Note: the PDK is modified. The flow below ran on IHP SG13G2 with a modified .lib file, in which the cells' delays, pin capacitances and power were randomly rescaled. The results are therefore not those of the original IHP SG13G2. The other PDK files (.lef, .gds, wire RC) are unchanged.

`src/rtl/counter_types.sv`:
```
// Command encoding shared by the address counter and its upstream sequencer.
package counter_types;

  typedef enum logic [1:0] {
    CmdNone = 2'd0,
    CmdInc  = 2'd1,
    CmdDec  = 2'd2,
    CmdLoad = 2'd3
  } cmd_t;

endpackage

```
`src/rtl/burst_sequencer.sv`:
```
// Turns (start address, length) requests into LOAD/INC commands for the address counter.
// Optional abort port pair is compiled in when BURST_SEQ_ABORT_EN is defined.
module burst_sequencer #(
  parameter int unsigned ADDR_W = 11,
  parameter int unsigned LEN_W  = 8
) (
  input  logic                clk,
  input  logic                reset,
  input  logic                req_valid,
  output logic                req_ready,
  input  logic [ADDR_W-1:0]   req_addr,
  input  logic [LEN_W-1:0]    req_len,
  output counter_types::cmd_t cmd,
  output logic [ADDR_W-1:0]   load_addr,
  output logic                beat_valid,
  input  logic                beat_ready,
`ifdef BURST_SEQ_ABORT_EN
  input  logic                abort,
  output logic                aborted,
`endif
  output logic                done
);

  typedef enum logic [1:0] {
    StIdle   = 2'd0,
    StLoad   = 2'd1,
    StStream = 2'd2
  } state_e;

  state_e              state_q, state_d;
  logic [LEN_W-1:0]    remaining_q, remaining_d;
  logic [ADDR_W-1:0]   load_addr_q, load_addr_d;
  logic                done_q, done_d;
  logic                abort_hit;

`ifdef BURST_SEQ_ABORT_EN
  logic aborted_q;

  // Abort is only meaningful while a burst is in flight.
  assign abort_hit = abort && (state_q != StIdle);
  assign aborted   = aborted_q;
`else
  assign abort_hit = 1'b0;
`endif

  always_ff @(posedge clk) begin
    if (!reset) begin
      state_q     <= StIdle;
      remaining_q <= '0;
      load_addr_q <= '0;
      done_q      <= 1'b0;
    end else begin
      state_q     <= state_d;
      remaining_q <= remaining_d;
      load_addr_q <= load_addr_d;
      done_q      <= done_d;
    end
  end

`ifdef BURST_SEQ_ABORT_EN
  always_ff @(posedge clk) begin
    if (!reset) begin
      aborted_q <= 1'b0;
    end else begin
      aborted_q <= abort_hit;
    end
  end
`endif

  always_comb begin
    state_d     = state_q;
    remaining_d = remaining_q;
    load_addr_d = load_addr_q;
    done_d      = 1'b0;
    cmd         = counter_types::CmdNone;

    case (state_q)
      StIdle: begin
        if (req_valid) begin
          load_addr_d = req_addr;
          remaining_d = req_len;
          state_d     = StLoad;
        end
      end
      StLoad: begin
        cmd     = counter_types::CmdLoad;
        state_d = StStream;
      end
      StStream: begin
        // A consumed beat advances the counter unless it was the last one.
        if (beat_ready) begin
          if (remaining_q != '0) begin
            cmd         = counter_types::CmdInc;
            remaining_d = remaining_q - LEN_W'(1);
          end else begin
            state_d = StIdle;
            done_d  = 1'b1;
          end
        end
      end
      default: begin
        state_d = StIdle;
      end
    endcase

    // Abort takes priority, including over the final beat's completion.
    if (abort_hit) begin
      cmd         = counter_types::CmdNone;
      state_d     = StIdle;
      remaining_d = '0;
      done_d      = 1'b0;
    end
  end

  assign req_ready  = (state_q == StIdle);
  assign beat_valid = (state_q == StStream);
  assign load_addr  = load_addr_q;
  assign done       = done_q;

endmodule

```
`config.mk`:
```
export PLATFORM = ihp-sg13g2
export DESIGN_NAME = burst_sequencer
export DESIGN_NICKNAME = d
export VERILOG_FILES = /design/src/rtl/counter_types.sv /design/src/rtl/burst_sequencer.sv
export SDC_FILE = /design/constraint.sdc
export NUM_CORES = 1
export LEC_CHECK = 0
export ABC_CLOCK_PERIOD_IN_PS = 2150
export BUFFER_PORTS_ARGS = -buffer_cell sg13g2_buf_2
export CAP_MARGIN = 20
export CELL_PAD_IN_SITES_DETAIL_PLACEMENT = 1
export CELL_PAD_IN_SITES_GLOBAL_PLACEMENT = 1
export CORE_MARGIN = 35
export CORE_UTILIZATION = 40
export CTS_CLUSTER_SIZE = 6
export DETAILED_ROUTE_END_ITERATION = 7
export LIB_FILES = /design/modified/sg13g2_stdcell_typ_1p20V_25C.lib
export PLACE_DENSITY = 0.87
export SLEW_MARGIN = 20
export SYNTH_ARGS = -nofsm -noshare
export SYNTH_HDL_FRONTEND = slang
export SYNTH_SLANG_ARGS = --single-unit
```
`constraint.sdc`:
```
create_clock -name clk -period 2.15 [get_ports clk]
set_clock_uncertainty 0.15 [all_clocks]
set_input_delay 0.215 -clock clk [delete_from_list [all_inputs] [get_ports clk]]
set_output_delay 0.215 -clock clk [all_outputs]
set_load 0.02 [all_outputs]
```
`ihp-sg13g2_excerpts/config.mk`:
```
# From ihp-sg13g2/config.mk (excerpt)
# A value set with ?= is a default, which the design's own settings replace.
export DONT_USE_CELLS += \
sg13g2_lgcp_1 \
sg13g2_sighold \
sg13g2_slgcp_1 \
sg13g2_dfrbp_2
export IO_PLACER_V ?= Metal2
export IO_PLACER_H ?= Metal3
export CORE_MARGIN ?= 17.5
export PLACE_DENSITY ?= 0.65
export MIN_ROUTING_LAYER    ?= Metal2
export MAX_ROUTING_LAYER    ?= Metal5
```
`ihp-sg13g2_excerpts/tech.lef`:
```
# From ihp-sg13g2/lef/sg13g2_tech.lef (excerpt)
LAYER Metal2
  TYPE ROUTING ;
  DIRECTION VERTICAL ;
  PITCH 0.48 ;
  WIDTH 0.20 ;
END Metal2
LAYER Metal3
  TYPE ROUTING ;
  DIRECTION HORIZONTAL ;
  PITCH 0.42 ;
  WIDTH 0.20 ;
END Metal3
LAYER Metal4
  TYPE ROUTING ;
  DIRECTION VERTICAL ;
  PITCH 0.48 ;
  WIDTH 0.20 ;
END Metal4
LAYER Metal5
  TYPE ROUTING ;
  DIRECTION HORIZONTAL ;
  PITCH 0.42 ;
  WIDTH 0.20 ;
END Metal5
# From ihp-sg13g2/lef/sg13g2_stdcell.lef (excerpt)
SITE CoreSite
  CLASS CORE ;
  SIZE 0.48 BY 3.78 ;
END CoreSite
```
`ihp-sg13g2_excerpts/setRC.tcl`:
```
# From ihp-sg13g2/setRC.tcl (excerpt)
# Resistance in kohm and capacitance in pF, per um of wire. Final timing uses extracted values instead.
set_layer_rc -layer Metal2 -resistance 2.53519E-03 -capacitance 1.69121E-04
set_layer_rc -layer Metal3 -resistance 1.54329E-03 -capacitance 1.82832E-04
set_layer_rc -layer Metal4 -resistance 6.31424E-04 -capacitance 1.66454E-04
set_layer_rc -layer Metal5 -resistance 6.84051E-04 -capacitance 8.57431E-05
set_wire_rc -signal -resistance 2.07259E-03 -capacitance 1.73072E-04
set_wire_rc -clock -resistance 2.48603E-03 -capacitance 1.44812E-04
```
`ihp-sg13g2_excerpts/modified/cells.lib`:
```
/* modified .lib: these are not the original PDK's values */
/* Excerpt of the modified library that the flow read. It holds, for a selection of cell families,
   the type with the most instances after synthesis (run 1). It also covers part of the worst setup
   path after layout (run 1). Delay tables are given for some arcs of that path, cut to the rows and
   columns near its slews and loads. Where several tables fit an arc's edges, the slowest sets its
   delay; tables that set no delay on this path are left out. Further tables are examples, with
   their first few index points only. Everything else is left out. */
/* /design/modified/sg13g2_stdcell_typ_1p20V_25C.lib (modified) */
library (sg13g2_stdcell_typ_1p20V_25C) {
  delay_model : table_lookup;
  capacitive_load_unit (1,pf);
  leakage_power_unit : "1pW";
  time_unit : "1ns";
  voltage_unit : "1V";
  input_threshold_pct_fall : 50;
  input_threshold_pct_rise : 50;
  nom_voltage : 1.2;
  output_threshold_pct_fall : 50;
  output_threshold_pct_rise : 50;
  slew_lower_threshold_pct_fall : 20;
  slew_lower_threshold_pct_rise : 20;
  slew_upper_threshold_pct_fall : 80;
  slew_upper_threshold_pct_rise : 80;
  power_lut_template (POWER_7x7ds1) {
    variable_1 : input_transition_time;
    variable_2 : total_output_net_capacitance;
  }
  lu_table_template (TIMING_DELAY_7x7ds1) {
    variable_1 : input_net_transition;
    variable_2 : total_output_net_capacitance;
  }
  power_lut_template (passive_POWER_7x1ds1) {
    variable_1 : input_transition_time;
  }
  cell (sg13g2_a21o_1) {
    area : 12.7008;
    pin (X) {
      direction : "output";
      function : "((A1*A2)+B1)";
      timing () {
        related_pin : "A1";
        timing_sense : positive_unate;
        timing_type : combinational;
        when : "!B1";
        cell_fall (TIMING_DELAY_7x7ds1) {
          index_1 ("0.0966, 0.174, 0.3294, 0.6408");
          index_2 ("0.001, 0.0234, 0.039");
          values ( \
            "0.108503, 0.165745, 0.197682", \
            "0.126383, 0.185192, 0.217373", \
            "0.152416, 0.214481, 0.247075", \
            "0.186202, 0.25486, 0.28847" \
          );
        }
      }
    }
    pin (A1) {
      direction : "input";
      capacitance : 0.00328827;
    }
    pin (A2) {
      direction : "input";
      capacitance : 0.00339688;
    }
    pin (B1) {
      direction : "input";
      capacitance : 0.00318427;
    }
  }
  cell (sg13g2_a21oi_1) {
    area : 9.072;
    cell_leakage_power : 65.2519;
    pin (Y) {
      direction : "output";
      function : "!((A1*A2)+B1)";
      internal_power () {
        related_pin : "B1";
        rise_power (POWER_7x7ds1) {
          index_1 ("0.0186, 0.0966");
          index_2 ("0.001, 0.0234, 0.039");
          values ( \
            "0.00158744, 0.00190417, 0.00187495", \
            "0.00154536, 0.00172801, 0.00176201" \
          );
        }
      }
    }
    pin (A1) {
      direction : "input";
      capacitance : 0.00364684;
    }
    pin (A2) {
      direction : "input";
      capacitance : 0.00368988;
    }
    pin (B1) {
      direction : "input";
      capacitance : 0.00348273;
    }
  }
  cell (sg13g2_and2_1) {
    area : 9.072;
    cell_leakage_power : 60.5484;
    pin (X) {
      direction : "output";
      function : "(A*B)";
      timing () {
        related_pin : "A";
        timing_sense : positive_unate;
        timing_type : combinational;
        cell_rise (TIMING_DELAY_7x7ds1) {
          index_1 ("0.0186, 0.0966");
          index_2 ("0.001, 0.0234, 0.039");
          values ( \
            "0.0689494, 0.140485, 0.185936", \
            "0.102427, 0.174975, 0.220347" \
          );
        }
      }
    }
    pin (A) {
      direction : "input";
      capacitance : 0.00284767;
    }
    pin (B) {
      direction : "input";
      capacitance : 0.00284045;
    }
  }
  cell (sg13g2_buf_1) {
    area : 7.2576;
    cell_leakage_power : 50.7458;
    pin (X) {
      direction : "output";
      function : "A";
    }
    pin (A) {
      direction : "input";
      capacitance : 0.00307821;
    }
  }
  cell (sg13g2_buf_2) {
    area : 9.072;
    pin (X) {
      direction : "output";
      function : "A";
      timing () {
        related_pin : "A";
        timing_sense : positive_unate;
        timing_type : combinational;
        cell_fall (TIMING_DELAY_7x7ds1) {
          index_1 ("0.0186, 0.0966");
          index_2 ("0.001, 0.0468, 0.078");
          values ( \
            "0.0549429, 0.110311, 0.141935", \
            "0.0875958, 0.144134, 0.175835" \
          );
        }
      }
    }
    pin (A) {
      direction : "input";
      capacitance : 0.00356219;
    }
  }
  cell (sg13g2_dfrbpq_1) {
    area : 48.9888;
    cell_leakage_power : 347.151;
    pin (Q) {
      direction : "output";
      function : "IQ";
      timing () {
        related_pin : "CLK";
        timing_sense : non_unate;
        timing_type : rising_edge;
        cell_fall (TIMING_DELAY_7x7ds1) {
          index_1 ("0.0186, 0.0966, 0.174");
          index_2 ("0.0234, 0.039");
          values ( \
            "0.167294, 0.194985", \
            "0.197482, 0.225282", \
            "0.217686, 0.245455" \
          );
        }
      }
    }
    pin (CLK) {
      direction : "input";
      capacitance : 0.00418222;
      internal_power () {
        rise_power (passive_POWER_7x1ds1) {
          index_1 ("0.0186, 0.0966");
          values ( \
            "0.00706995, 0.00682272" \
          );
        }
      }
    }
    pin (D) {
      direction : "input";
      capacitance : 0.00214363;
    }
    pin (RESET_B) {
      direction : "input";
      capacitance : 0.00768086;
    }
    ff (IQ,IQN) {
      clear : "RESET_B'";
      clocked_on : "CLK";
      next_state : "D";
    }
  }
  cell (sg13g2_inv_1) {
    area : 5.4432;
    cell_leakage_power : 55.4428;
    pin (Y) {
      direction : "output";
      function : "!(A)";
      timing () {
        related_pin : "A";
        timing_sense : negative_unate;
        timing_type : combinational;
        cell_rise (TIMING_DELAY_7x7ds1) {
          index_1 ("0.0186, 0.0966, 0.174");
          index_2 ("0.001, 0.0234, 0.039");
          values ( \
            "0.0178913, 0.0738603, 0.111479", \
            "0.0346551, 0.11082, 0.149938", \
            "0.0430296, 0.140096, 0.183776" \
          );
        }
      }
    }
    pin (A) {
      direction : "input";
      capacitance : 0.00324022;
    }
  }
  cell (sg13g2_mux2_2) {
    area : 19.9584;
    cell_leakage_power : 207.226;
    pin (X) {
      direction : "output";
      function : "(!S*A0)+(S*A1)";
      timing () {
        related_pin : "A0";
        timing_sense : positive_unate;
        timing_type : combinational;
        cell_rise (TIMING_DELAY_7x7ds1) {
          index_1 ("0.0186, 0.0966");
          index_2 ("0.001, 0.0468");
          values ( \
            "0.120615, 0.224801", \
            "0.171103, 0.275889" \
          );
        }
      }
    }
    pin (A0) {
      direction : "input";
      capacitance : 0.00390863;
    }
    pin (A1) {
      direction : "input";
      capacitance : 0.00405413;
    }
    pin (S) {
      direction : "input";
      capacitance : 0.00710947;
    }
  }
  cell (sg13g2_nand2_1) {
    area : 7.2576;
    cell_leakage_power : 53.6221;
    pin (Y) {
      direction : "output";
      function : "!(A*B)";
      internal_power () {
        related_pin : "B";
        rise_power (POWER_7x7ds1) {
          index_1 ("0.0186, 0.0966");
          index_2 ("0.001, 0.0234");
          values ( \
            "0.00184142, 0.0019807", \
            "0.00169741, 0.0018522" \
          );
        }
      }
    }
    pin (A) {
      direction : "input";
      capacitance : 0.00337654;
    }
    pin (B) {
      direction : "input";
      capacitance : 0.0034844;
    }
  }
  cell (sg13g2_nand3_1) {
    area : 9.072;
    pin (Y) {
      direction : "output";
      function : "!(A*B*C)";
      timing () {
        related_pin : "B";
        timing_sense : negative_unate;
        timing_type : combinational;
        cell_fall (TIMING_DELAY_7x7ds1) {
          index_1 ("0.174, 0.3294, 0.6408, 1.263");
          index_2 ("0.001, 0.0234, 0.039");
          values ( \
            "0.12151, 0.32081, 0.440638", \
            "0.150623, 0.388744, 0.517876", \
            "0.190963, 0.498568, 0.648402", \
            "0.249266, 0.66247, 0.851044" \
          );
        }
      }
    }
    pin (A) {
      direction : "input";
      capacitance : 0.00336933;
    }
    pin (B) {
      direction : "input";
      capacitance : 0.0035211;
    }
    pin (C) {
      direction : "input";
      capacitance : 0.00348563;
    }
  }
  cell (sg13g2_nor2_1) {
    area : 7.2576;
    cell_leakage_power : 72.9727;
    pin (Y) {
      direction : "output";
      function : "!(A+B)";
    }
    pin (A) {
      direction : "input";
      capacitance : 0.00407451;
    }
    pin (B) {
      direction : "input";
      capacitance : 0.00391154;
    }
  }
  cell (sg13g2_nor4_2) {
    area : 21.7728;
    pin (Y) {
      direction : "output";
      function : "!(A+B+C+D)";
      timing () {
        related_pin : "A";
        timing_sense : negative_unate;
        timing_type : combinational;
        cell_rise (TIMING_DELAY_7x7ds1) {
          index_1 ("0.0186, 0.0966, 0.174");
          index_2 ("0.001, 0.0468, 0.078");
          values ( \
            "0.147901, 0.513532, 0.758757", \
            "0.181758, 0.54812, 0.794225", \
            "0.203908, 0.5741, 0.820485" \
          );
        }
      }
    }
    pin (A) {
      direction : "input";
      capacitance : 0.0077169;
    }
    pin (B) {
      direction : "input";
      capacitance : 0.00766099;
    }
    pin (C) {
      direction : "input";
      capacitance : 0.00760056;
    }
    pin (D) {
      direction : "input";
      capacitance : 0.00741552;
    }
  }
  cell (sg13g2_o21ai_1) {
    area : 9.072;
    cell_leakage_power : 72.1848;
    pin (Y) {
      direction : "output";
      function : "!((A1+A2)*B1)";
      timing () {
        related_pin : "A1";
        timing_sense : negative_unate;
        timing_type : combinational;
        cell_rise (TIMING_DELAY_7x7ds1) {
          index_1 ("0.0186, 0.0966");
          index_2 ("0.001, 0.0234");
          values ( \
            "0.0634994, 0.212446", \
            "0.0905809, 0.24323" \
          );
        }
      }
    }
    pin (A1) {
      direction : "input";
      capacitance : 0.00441673;
    }
    pin (A2) {
      direction : "input";
      capacitance : 0.00437619;
    }
    pin (B1) {
      direction : "input";
      capacitance : 0.00420462;
    }
  }
  cell (sg13g2_or4_2) {
    area : 16.3296;
    cell_leakage_power : 151.376;
    pin (X) {
      direction : "output";
      function : "(A+B+C+D)";
      timing () {
        related_pin : "A";
        timing_sense : positive_unate;
        timing_type : combinational;
        cell_rise (TIMING_DELAY_7x7ds1) {
          index_1 ("0.0186, 0.0966, 0.174");
          index_2 ("0.001, 0.0468");
          values ( \
            "0.106469, 0.210072", \
            "0.168646, 0.27259", \
            "0.213908, 0.32032" \
          );
        }
      }
    }
    pin (A) {
      direction : "input";
      capacitance : 0.00341533;
    }
    pin (B) {
      direction : "input";
      capacitance : 0.00331852;
    }
    pin (C) {
      direction : "input";
      capacitance : 0.00327646;
    }
    pin (D) {
      direction : "input";
      capacitance : 0.00316282;
    }
  }
  cell (sg13g2_tiehi) {
    area : 7.2576;
    cell_leakage_power : 50.5175;
    pin (L_HI) {
      direction : "output";
      function : "1";
    }
  }
}
```
The following results are with the modified .lib, not the original.
# Use of the excerpt's cells after synthesis (run 1)
[synth_cells_by_type]
columns = ["cell_type", "count", "total_area_um2"]
rows = [
  ["dfrbpq_1", 22, 1077.8],
  ["a21oi_1", 18, 163.3],
  ["nand2_1", 17, 123.4],
  ["nand3_1", 15, 136.1],
  ["o21ai_1", 13, 117.9],
  ["inv_1", 10, 54.4],
  ["and2_1", 8, 72.6],
  ["buf_1", 7, 50.8],
  ["nor2_1", 7, 50.8],
  ["a21o_1", 5, 63.5],
  ["nor4_2", 1, 21.8],
  ["mux2_2", 1, 20.0],
  ["or4_2", 1, 16.3],
  ["tiehi", 1, 7.3],
  ["types not in the excerpt (12)", 23, 277.6],
  ["all cells", 149, 2253.4],
]

# Slew, load and delay along the final worst setup path (run 1)
# Loads are pin plus wire capacitance. Wire resistance can move a delay away from a plain table lookup.
[layout_path_start]
kind = "flip-flop to output port"
launch_clock_arrival_ns = 0.1850
[layout_arcs]
columns = ["cell_type", "arc", "edges", "wire_delay_in_ns", "input_slew_ns", "load_cap_pF", "arc_delay_ns"]
rows = [
  ["dfrbpq_1", "CLK to Q", "rise to fall", 0.0000, 0.0507, 0.0335, 0.1973],
  ["nor4_2", "A to Y", "fall to rise", 0.0005, 0.0864, 0.0433, 0.5151],
  ["nand3_1", "B to Y", "rise to fall", 0.0009, 0.5414, 0.0066, 0.2501],
  ["a21o_1", "A1 to X", "fall to fall", 0.0001, 0.1764, 0.0040, 0.1348],
  ["buf_2", "A to X", "fall to fall", 0.0000, 0.0281, 0.0234, 0.0859],
]
[layout_path_end]
arrival_ns = 1.3701
required_ns = 1.7850
slack_ns = 0.4149

The following results are with the modified .lib, not the original.
==> qor.csv, run 1 <==
stage;metric;value;unit
worst_setup_path;critical_path_class;flip-flop to output port;
clock_tree;cts_buffers;5;
worst_setup_path;cp-start-kind;flip-flop;
worst_setup_path;critical-path-slowest-cell;nor4_2;
global_route;grt-ovfl-total;0;
placed_design;globalplace.congestion;0.529;
power;p_leak;114;nW
timing;finalHoldViolations;0;
synth;synth_cell_type_count;26;
worst_setup_path;crit_chain;nor4_2 -> nand3_1 -> a21o_1 -> buf_2;
clock_tree;cts_tree;done;
detailed_routing;routed_wl;5850;um
synth;synth.area.top_cells;dfrbpq_1 48%, a21oi_1 7.2%, nand3_1 6.0%;
floorplan;taps;0;
clock_tree;cts_max_path_buffers;2;
clock_tree;clock_sinks;22;
worst_setup_path;path_max_fanout;8;
detailed_routing;drcViolationCount;0;
cells_and_area;fin_util;53.6;%
synth;synth.top_cell.area_share;47.8;%
floorplan;die_h;145;um
clock_tree;cts_root_buf;buf_4;
synth;yosysWarningCount;1;
synth;synth.most_common_cell;dfrbpq_1;
synth;avgSynthCellArea;15.1;um^2
floorplan;rows;19;
timing;setup_viol_count_final;0;
global_route;grt_pass1_vias;1348;
detailed_routing;viasPerCell;5.78;
power;power_per_cell_area;278;nW/um^2
synth;synth_ff_type;dfrbpq_1;
placed_design;placed_area;2780;um^2
clock_tree;cts_setup_buffers;0;
timing;relSlewSlack;78.4;%
detailed_routing;ant_nets;0;
cells_and_area;fin_area;2880;um^2
power;ir_worst_vdd;2290;uV
cells_and_area;fillers;407;
timing;slew_viol_final;0;
clock_tree;htreeDepth;2;
cells_and_area;multiInputGateArea;1060;um^2
synth;synth_seq_area_share;47.8;%
worst_setup_path;max_stage_delay;520;ps
outcome;status;complete, no violations;
clock_tree;cts_resized;0;
detailed_routing;routed-wl-metal4;160;um
global_route;grt_util_all_layers;3.76;%
synth;synth.top_cells.by_count;22 x dfrbpq_1, 18 x a21oi_1, 17 x nand2_1, 15 x nand3_1, 13 x o21ai_1;
global_route;antenna_found_initial;0;
placed_design;place_hpwl;4790;um
worst_setup_path;cp.arrival;1370;ps
synth;ys_ff_latch;22;
floorplan;dieWidth;145;um
cells_and_area;final_layout_size_suffix_gt1_share;22.8;%
timing;drv_fanout;0;
floorplan;die_area;21000;um^2
floorplan;start_util;41.9;%
timing;min_period;1740;ps
timing;fmaxAchievable;576;MHz
timing;holdWs;55.0;ps
detailed_routing;wl_per_cell;26.7;um
clock_tree;postCtsHoldBufs;0;
synth;synth_cells;149;
synth;syn-cell-area;2250;um^2
worst_setup_path;end_kind;output port;
clock_tree;clk_pin_slew;50;ps
detailed_routing;metal3WireLength;2770;um
floorplan;core-area;5380;um^2
floorplan;pin_count;39;
power;totalPowerFinal;0.800;mW
flow_run;timing.max_cap.violations;0;
timing;rsz0062_at_grt;false;
detailed_routing;drt-metal2-wl;2920;um
worst_setup_path;required;1780;ps
cells_and_area;syn_to_final_growth;27.9;%
clock_tree;clk_latency;190;ps
timing;worst_slew_pin_slew;541;ps
global_route;grt_pass1_wl;9080;um
synth;synth_top_area_cell;dfrbpq_1;
detailed_routing;dr.pass1.iters;4;
cells_and_area;register_area;1080;um^2
timing;finalCritPeriodShare;80.7;%
timing;tns;0;ps
placed_design;io_buffers;38;
detailed_routing;via_count;1266;
detailed_routing;first_iter_violations;57;
global_route;grt_max_degree;9;
cells_and_area;diodes;0;
cells_and_area;nNetsFinal;242;
min_path;hold_path_class;primary input to flip-flop;
-- cell usage in the layout, fill, tap and decap left out --
cell type and n:
a221oi_1 6, nor4_2 1, nor4_1 1, nand3b_1 2, buf_4 7, nor3_1 3
mux2_2 1, buf_1 11, or2_2 1, and4_1 1, o21ai_1 13, nor2_1 7
nand3_1 15, dfrbpq_1 22, buf_2 38, tiehi 22, or4_2 1, inv_1 10
a22oi_1 1, nand4_1 2, mux2_1 1, nand2_1 17, nand2b_1 3, a21o_1 5
a21oi_1 18, and2_1 8, or3_1 1, nand2_2 1
-- cells by family after synthesis --
logic type      count (synthesis)  synth area share, %
simple gates                   64                 25.8
compound gates                 43                 19.6
flops                          22                 47.8
buf+inv                        17                 4.67
mux                             2                 1.69
other cells                     1                0.322
-- final timing paths --
path	depth (start not counted)	startpoint	to	slack, ps
setup / recovery	4	remaining_q[0]$_SDFFE_PN0P_	cmd[0]	410
hold / removal	3	req_addr[6]	load_addr[6]$_SDFFE_PN0P_	60
setup reg to reg	5	remaining_q[0]$_SDFFE_PN0P_	remaining_q[1]$_SDFFE_PN0P_	520
hold reg to reg	2	load_addr[8]$_SDFFE_PN0P_	load_addr[8]$_SDFFE_PN0P_	120
-- layout make-up --
cell class / instances / share of cell area [%]
tie cells: 22 / 5.54
flip-flops and latches: 22 / 37.4
inverters: 10 / 1.89
clock buffers: 7 / 3.53
multi-input cells: 109 / 36.9
repair buffers: 49 / 14.7
-- critical path, delay by kind of cell (launching register included) --
kind,cells,cell delay [ps]
flip-flops,1,200
AND/OR/NAND/NOR,2,770
AO/OA/AOI/OAI,1,130
buffers and inverters,1,90
-- registers in the layout, summed over array words and instances (netlist names) --
signal / count
remaining_q: 8
load_addr: 11
state_q: 2
done: 1
-- layer usage --
metal	vias up	global-route usage, %	share of wire [%]
Metal1	663	-	-
Metal2	567	8.45	50
Metal3	36	6.67	47
Metal4	0	0.103	2.7
Metal5	-	0	0
-- power breakdown --
part	total [mW]	switching (mW)	internal, mW
Combinational	0.165	0.110	0.0549
Clock	0.240	0.125	0.115
Sequential	0.396	0.0187	0.377
-- per-stage QoR --
step | std cells | setup slack [ps]
floorplan | 170 | 571
global placement | 212 | 592
detailed placement | 212 | 559
CTS | 219 | 413
global route | 219 | 352
finish | 219 | 415
No activity file was read; power rests on OpenSTA's default activity.
==> inputs of run 2 (changes only) <==
--- a/config.mk
+++ b/config.mk
@@ -5,7 +5,7 @@
 export SDC_FILE = /design/constraint.sdc
 export NUM_CORES = 1
 export LEC_CHECK = 0
-export ABC_CLOCK_PERIOD_IN_PS = 2150
+export ABC_CLOCK_PERIOD_IN_PS = 1800
 export BUFFER_PORTS_ARGS = -buffer_cell sg13g2_buf_2
 export CAP_MARGIN = 20
 export CELL_PAD_IN_SITES_DETAIL_PLACEMENT = 1
==> constraint.sdc (replaced) <==
create_clock -name clk -period 1.8 [get_ports clk]
set_clock_uncertainty 0.15 [all_clocks]
set_input_delay 0.18 -clock clk [delete_from_list [all_inputs] [get_ports clk]]
set_output_delay 0.18 -clock clk [all_outputs]
set_load 0.02 [all_outputs]
The following results are with the modified .lib, not the original.
==> qor.csv, run 2 (synthesis results as in run 1) <==
stage;metric;value;unit
timing;finalHoldViolations;0;
timing;tns;0;ps
timing;finalCritPeriodShare;87.1;%
timing;setup_viol_count_final;0;
power;ir_worst_vdd;5570;uV
cells_and_area;fin_util;53.8;%
floorplan;taps;0;
cells_and_area;syn_to_final_growth;28.5;%
clock_tree;cts_tree;done;
worst_setup_path;cp_top_family;simple AND/OR/NAND/NOR gates;
floorplan;rows;19;
detailed_routing;ant_nets;0;
clock_tree;postCtsHoldBufs;0;
detailed_routing;metal3WireLength;2730;um
floorplan;core-area;5380;um^2
cells_and_area;final_layout_size_suffix_gt1_share;22.6;%
cells_and_area;nNetsFinal;244;
detailed_routing;routed-wl-metal4;32;um
worst_setup_path;required;1470;ps
global_route;grt_pass1_vias;1342;
detailed_routing;routed_wl;6010;um
global_route;grt_util_all_layers;3.86;%
floorplan;die_h;145;um
floorplan;start_util;41.9;%
cells_and_area;largest_reg_flops;11;
worst_setup_path;max_stage_delay;280;ps
global_route;grt-ovfl-total;0;
global_route;grt_pass1_wl;9230;um
power;totalPowerFinal;0.961;mW
flow_run;timing.max_cap.violations;0;
clock_tree;cts_root_buf;buf_4;
min_path;hold_path_class;primary input to flip-flop;
floorplan;dieWidth;145;um
cells_and_area;final_common_cell;buf_2;
detailed_routing;first_iter_violations;45;
floorplan;pin_count;39;
worst_setup_path;path_buf_inv;2;
clock_tree;cts_max_path_buffers;2;
placed_design;globalplace.congestion;0.524;
timing;relSlewSlack;85.9;%
outcome;status;complete, no violations;
worst_setup_path;path_max_fanout;7;
timing;rsz0062_at_grt;false;
detailed_routing;dr.pass1.iters;4;
floorplan;die_area;21000;um^2
detailed_routing;wl_per_cell;27.2;um
cells_and_area;layout_common_cells;38 x buf_2, 22 x dfrbpq_1, 22 x tiehi;
clock_tree;clock_sinks;22;
clock_tree;clk_latency;180;ps
timing;drv_fanout;0;
timing;worst_slew_pin_slew;353;ps
clock_tree;clk_pin_slew;50;ps
worst_setup_path;critical-path-slowest-cell;nor4_2;
placed_design;place_hpwl;4990;um
clock_tree;cts_setup_buffers;0;
power;power_per_cell_area;332;nW/um^2
timing;slew_viol_final;0;
clock_tree;cts_buffers;5;
detailed_routing;drcViolationCount;0;
worst_setup_path;cp-start-kind;flip-flop;
cells_and_area;diodes;0;
clock_tree;cts_resized;0;
global_route;antenna_found_initial;0;
detailed_routing;drt-metal2-wl;3250;um
worst_setup_path;critical_path_class;flip-flop to output port;
power;p_leak;117;nW
global_route;grt_max_degree;9;
worst_setup_path;crit_chain;nor4_2 -> buf_1 -> nand3_1 -> a21o_1 -> buf_2;
placed_design;io_buffers;38;
detailed_routing;via_count;1219;
clock_tree;htreeDepth;2;
timing;fmaxAchievable;638;MHz
worst_setup_path;end_kind;output port;
worst_setup_path;cp.arrival;1240;ps
timing;min_period;1570;ps
detailed_routing;viasPerCell;5.52;
[run 2: per-layer routing]
| metal | GRT usage, % | part of all wire [%] | vias up |
|---|---|---|---|
| Metal5 | 0 | 0 | - |
| Metal4 | 0 | 0.53 | 0 |
| Metal3 | 6.44 | 45 | 6 |
| Metal2 | 9.30 | 54 | 545 |
| Metal1 | - | - | 668 |
[run 2: final timing paths]
check                                                 start                     endpoint  slack, ps  depth (start not counted)
worst min-delay path                            req_addr[4]    load_addr[4]$_SDFFE_PN0P_         20                          3
worst min register to register    load_addr[6]$_SDFFE_PN0P_    load_addr[6]$_SDFFE_PN0P_        120                          2
worst max register to register      state_q[1]$_SDFFE_PN0P_  remaining_q[3]$_SDFFE_PN0P_        400                          5
worst max-delay path            remaining_q[0]$_SDFFE_PN0P_                       cmd[0]        230                          5
[run 2: final cells by class]
class                   instances  area, um^2
tie cells                      22         160
inverters                      10        54.4
multi-input cells             109        1060
fillers                       387        2480
flip-flops and latches         22        1080
clock buffers                   7         102
repair buffers                 51         439
[run 2: power breakdown]
group / switching (mW) / internal, mW / total [mW]
clock: 0.147 / 0.137 / 0.284
combinational: 0.136 / 0.0677 / 0.204
sequential: 0.0224 / 0.451 / 0.473
[run 2: tightest hold or removal path: cells and delay by family]
| kind | cells | cell delay (ps) |
|---|---|---|
| buffers and inverters | 1 | 50 |
| AOI/OAI and AO/OA | 1 | 50 |
| and+or+nand+nor | 1 | 40 |
[run 2: stage by stage]
stage	hold slack [ps]	setup WS, ps	std cells	area [um^2]
finish	21.3	233	221	2900
CTS	13.7	209	221	2900
floorplan	123	221	170	2410
detailed placement	116	419	214	2790
global placement	109	492	214	2790
global route	12.1	141	221	2900
==> inputs of run 3 (changes only) <==
--- a/config.mk
+++ b/config.mk
@@ -15,7 +15,7 @@
 export CTS_CLUSTER_SIZE = 6
 export DETAILED_ROUTE_END_ITERATION = 7
 export LIB_FILES = /design/modified/sg13g2_stdcell_typ_1p20V_25C.lib
-export PLACE_DENSITY = 0.87
+export PLACE_DENSITY_LB_ADDON = 0.1
 export SLEW_MARGIN = 20
 export SYNTH_ARGS = -nofsm -noshare
 export SYNTH_HDL_FRONTEND = slang
The following results are with the modified .lib, not the original.
==> qor.csv, run 3 (synthesis results as in run 1) <==
stage;metric;value;unit
cells_and_area;final_layout_size_suffix_gt1_share;22.4;%
cells_and_area;layout_common_cells;38 x buf_2, 22 x dfrbpq_1, 22 x tiehi;
min_path;worstHoldStart;req_addr[1];
worst_setup_path;worstReg2RegEnd;remaining_q[3]$_SDFFE_PN0P_;
clock_tree;cts_max_path_buffers;2;
worst_setup_path;cp-start-kind;flip-flop;
power;power_per_cell_area;332;nW/um^2
clock_tree;cts_setup_buffers;0;
clock_tree;cts_root_buf;buf_4;
floorplan;core-area;5380;um^2
cells_and_area;fin_cells;223;
detailed_routing;metal3WireLength;2460;um
placed_design;place_hpwl;4950;um
detailed_routing;drcViolationCount;0;
timing;finalCritPeriodShare;87.5;%
worst_setup_path;r2r_setup_slack;350;ps
cells_and_area;nNetsFinal;246;
power;pwr-share-clk;30.2;%
placed_design;placed_area;2810;um^2
clock_tree;cts_tree;done;
clock_tree;cts_resized;0;
power;totalPowerFinal;0.965;mW
power;ir_worst_vdd;2740;uV
floorplan;rows;19;
timing;relSlewSlack;84.7;%
power;seq_power_share;49.0;%
timing;drv_fanout;0;
floorplan;start_util;41.9;%
global_route;grt_max_degree;9;
detailed_routing;ant_nets;0;
timing;holdWs;10.8;ps
worst_setup_path;critical-path-slowest-cell;nor4_2;
detailed_routing;viasPerCell;5.52;
detailed_routing;via_count;1231;
min_path;hold_path_class;primary input to flip-flop;
cells_and_area;syn_to_final_growth;29.1;%
outcome;status;complete, no violations;
timing;worst_slew_pin_slew;385;ps
global_route;grt_pass1_wl;8990;um
worst_setup_path;crit_chain;nor4_2 -> buf_1 -> nand3_1 -> a21o_1 -> buf_2;
detailed_routing;routed_wl;5930;um
timing;setup_ws;225;ps
power;p_sw;0.309;mW
min_path;hold_end;load_addr[1]$_SDFFE_PN0P_;
floorplan;taps;0;
detailed_routing;drt-metal2-wl;3410;um
detailed_routing;routed-wl-metal4;49;um
placed_design;globalplace.congestion;0.501;
power;combPwrFrac;20.8;%
floorplan;die_area;21000;um^2
worst_setup_path;reg2reg_depth;5;
detailed_routing;wl_per_cell;26.6;um
timing;finalHoldViolations;0;
cells_and_area;fin_util;54.1;%
global_route;grt-ovfl-total;0;
cells_and_area;final_common_cell;buf_2;
floorplan;dieWidth;145;um
flow_run;timing.max_cap.violations;0;
worst_setup_path;path_max_fanout;6;
worst_setup_path;cp.arrival;1240;ps
power;p_int;0.657;mW
timing;rsz0062_at_grt;false;
timing;tns;0;ps
min_path;whs_path_depth;3;
cells_and_area;diodes;0;
cells_and_area;fin_area;2910;um^2
clock_tree;htreeDepth;2;
timing;min_period;1570;ps
floorplan;die_h;145;um
clock_tree;cts_buffers;5;
clock_tree;postCtsHoldBufs;0;
placed_design;dp.cells;216;
placed_design;io_buffers;38;
worst_setup_path;end_kind;output port;
cells_and_area;largest_reg_flops;11;
global_route;grt_pass1_vias;1323;
power;p_sw_share;32.0;%
clock_tree;clk_latency;190;ps
clock_tree;clk_pin_slew;50;ps
global_route;antenna_found_initial;0;
worst_setup_path;critical_path_class;flip-flop to output port;
clock_tree;clock_sinks;22;
worst_setup_path;max_stage_delay;360;ps
detailed_routing;dr.pass1.iters;4;
worst_setup_path;required;1470;ps
timing;fmaxAchievable;635;MHz
global_route;grt_util_all_layers;3.80;%
placed_design;pre_cts_slack;357;ps
worst_setup_path;r2r-start;remaining_q[4]$_SDFFE_PN0P_;
detailed_routing;first_iter_violations;51;
floorplan;pin_count;39;
power;p_leak;110;nW
timing;setup_viol_count_final;0;
timing;slew_viol_final;0;
run 3: cell count changes in the layout (fill, tap and decap cells not counted), sizes merged:
cell and change:
buf +2
run 3: worst max path at each step:
stage                                  end  depth (start not counted)                        start
3_3_place_gp   remaining_q[5]$_SDFFE_PN0P_                          5  remaining_q[4]$_SDFFE_PN0P_
2_1_floorplan  remaining_q[1]$_SDFFE_PN0P_                          4  remaining_q[0]$_SDFFE_PN0P_
5_1_grt                             cmd[0]                          5  remaining_q[0]$_SDFFE_PN0P_
4_1_cts                             cmd[0]                          5  remaining_q[0]$_SDFFE_PN0P_
6_report                            cmd[0]                          5  remaining_q[0]$_SDFFE_PN0P_
3_5_place_dp   remaining_q[3]$_SDFFE_PN0P_                          5  remaining_q[0]$_SDFFE_PN0P_
run 3: per-layer routing:
metal	up-vias	global-route usage (%)	part of all wire [%]
Metal2	547	9.76	58
Metal3	15	5.85	42
Metal4	0	0	0.83
Metal1	669	-	-
Metal5	-	0	0
run 3: final cells by class:
| class | instances | area, um^2 |
|---|---|---|
| sequential | 22 | 1080 |
| timing repair buffer | 53 | 454 |
| inverter | 10 | 54.4 |
| clock buffer | 7 | 102 |
| fill | 427 | 2470 |
| multi-input combinational | 109 | 1060 |
| tie | 22 | 160 |
run 3: critical path, delay by kind of cell (launching register included):
family | cells | cell delay [ps]
compound gates | 1 | 120
simple gates | 2 | 480
flops | 1 | 190
buf+inv | 2 | 260
run 3: power by group through the flow:
stage / clock, mW / sequential [mW] / combinational (mW)
after floorplan: 0 / 0.482 / 0.117
final: 0.292 / 0.473 / 0.201
after CTS: 0.298 / 0.473 / 0.202
after detailed placement: 0 / 0.479 / 0.202
after global placement: 0 / 0.477 / 0.197
after global routing: 0.316 / 0.475 / 0.223
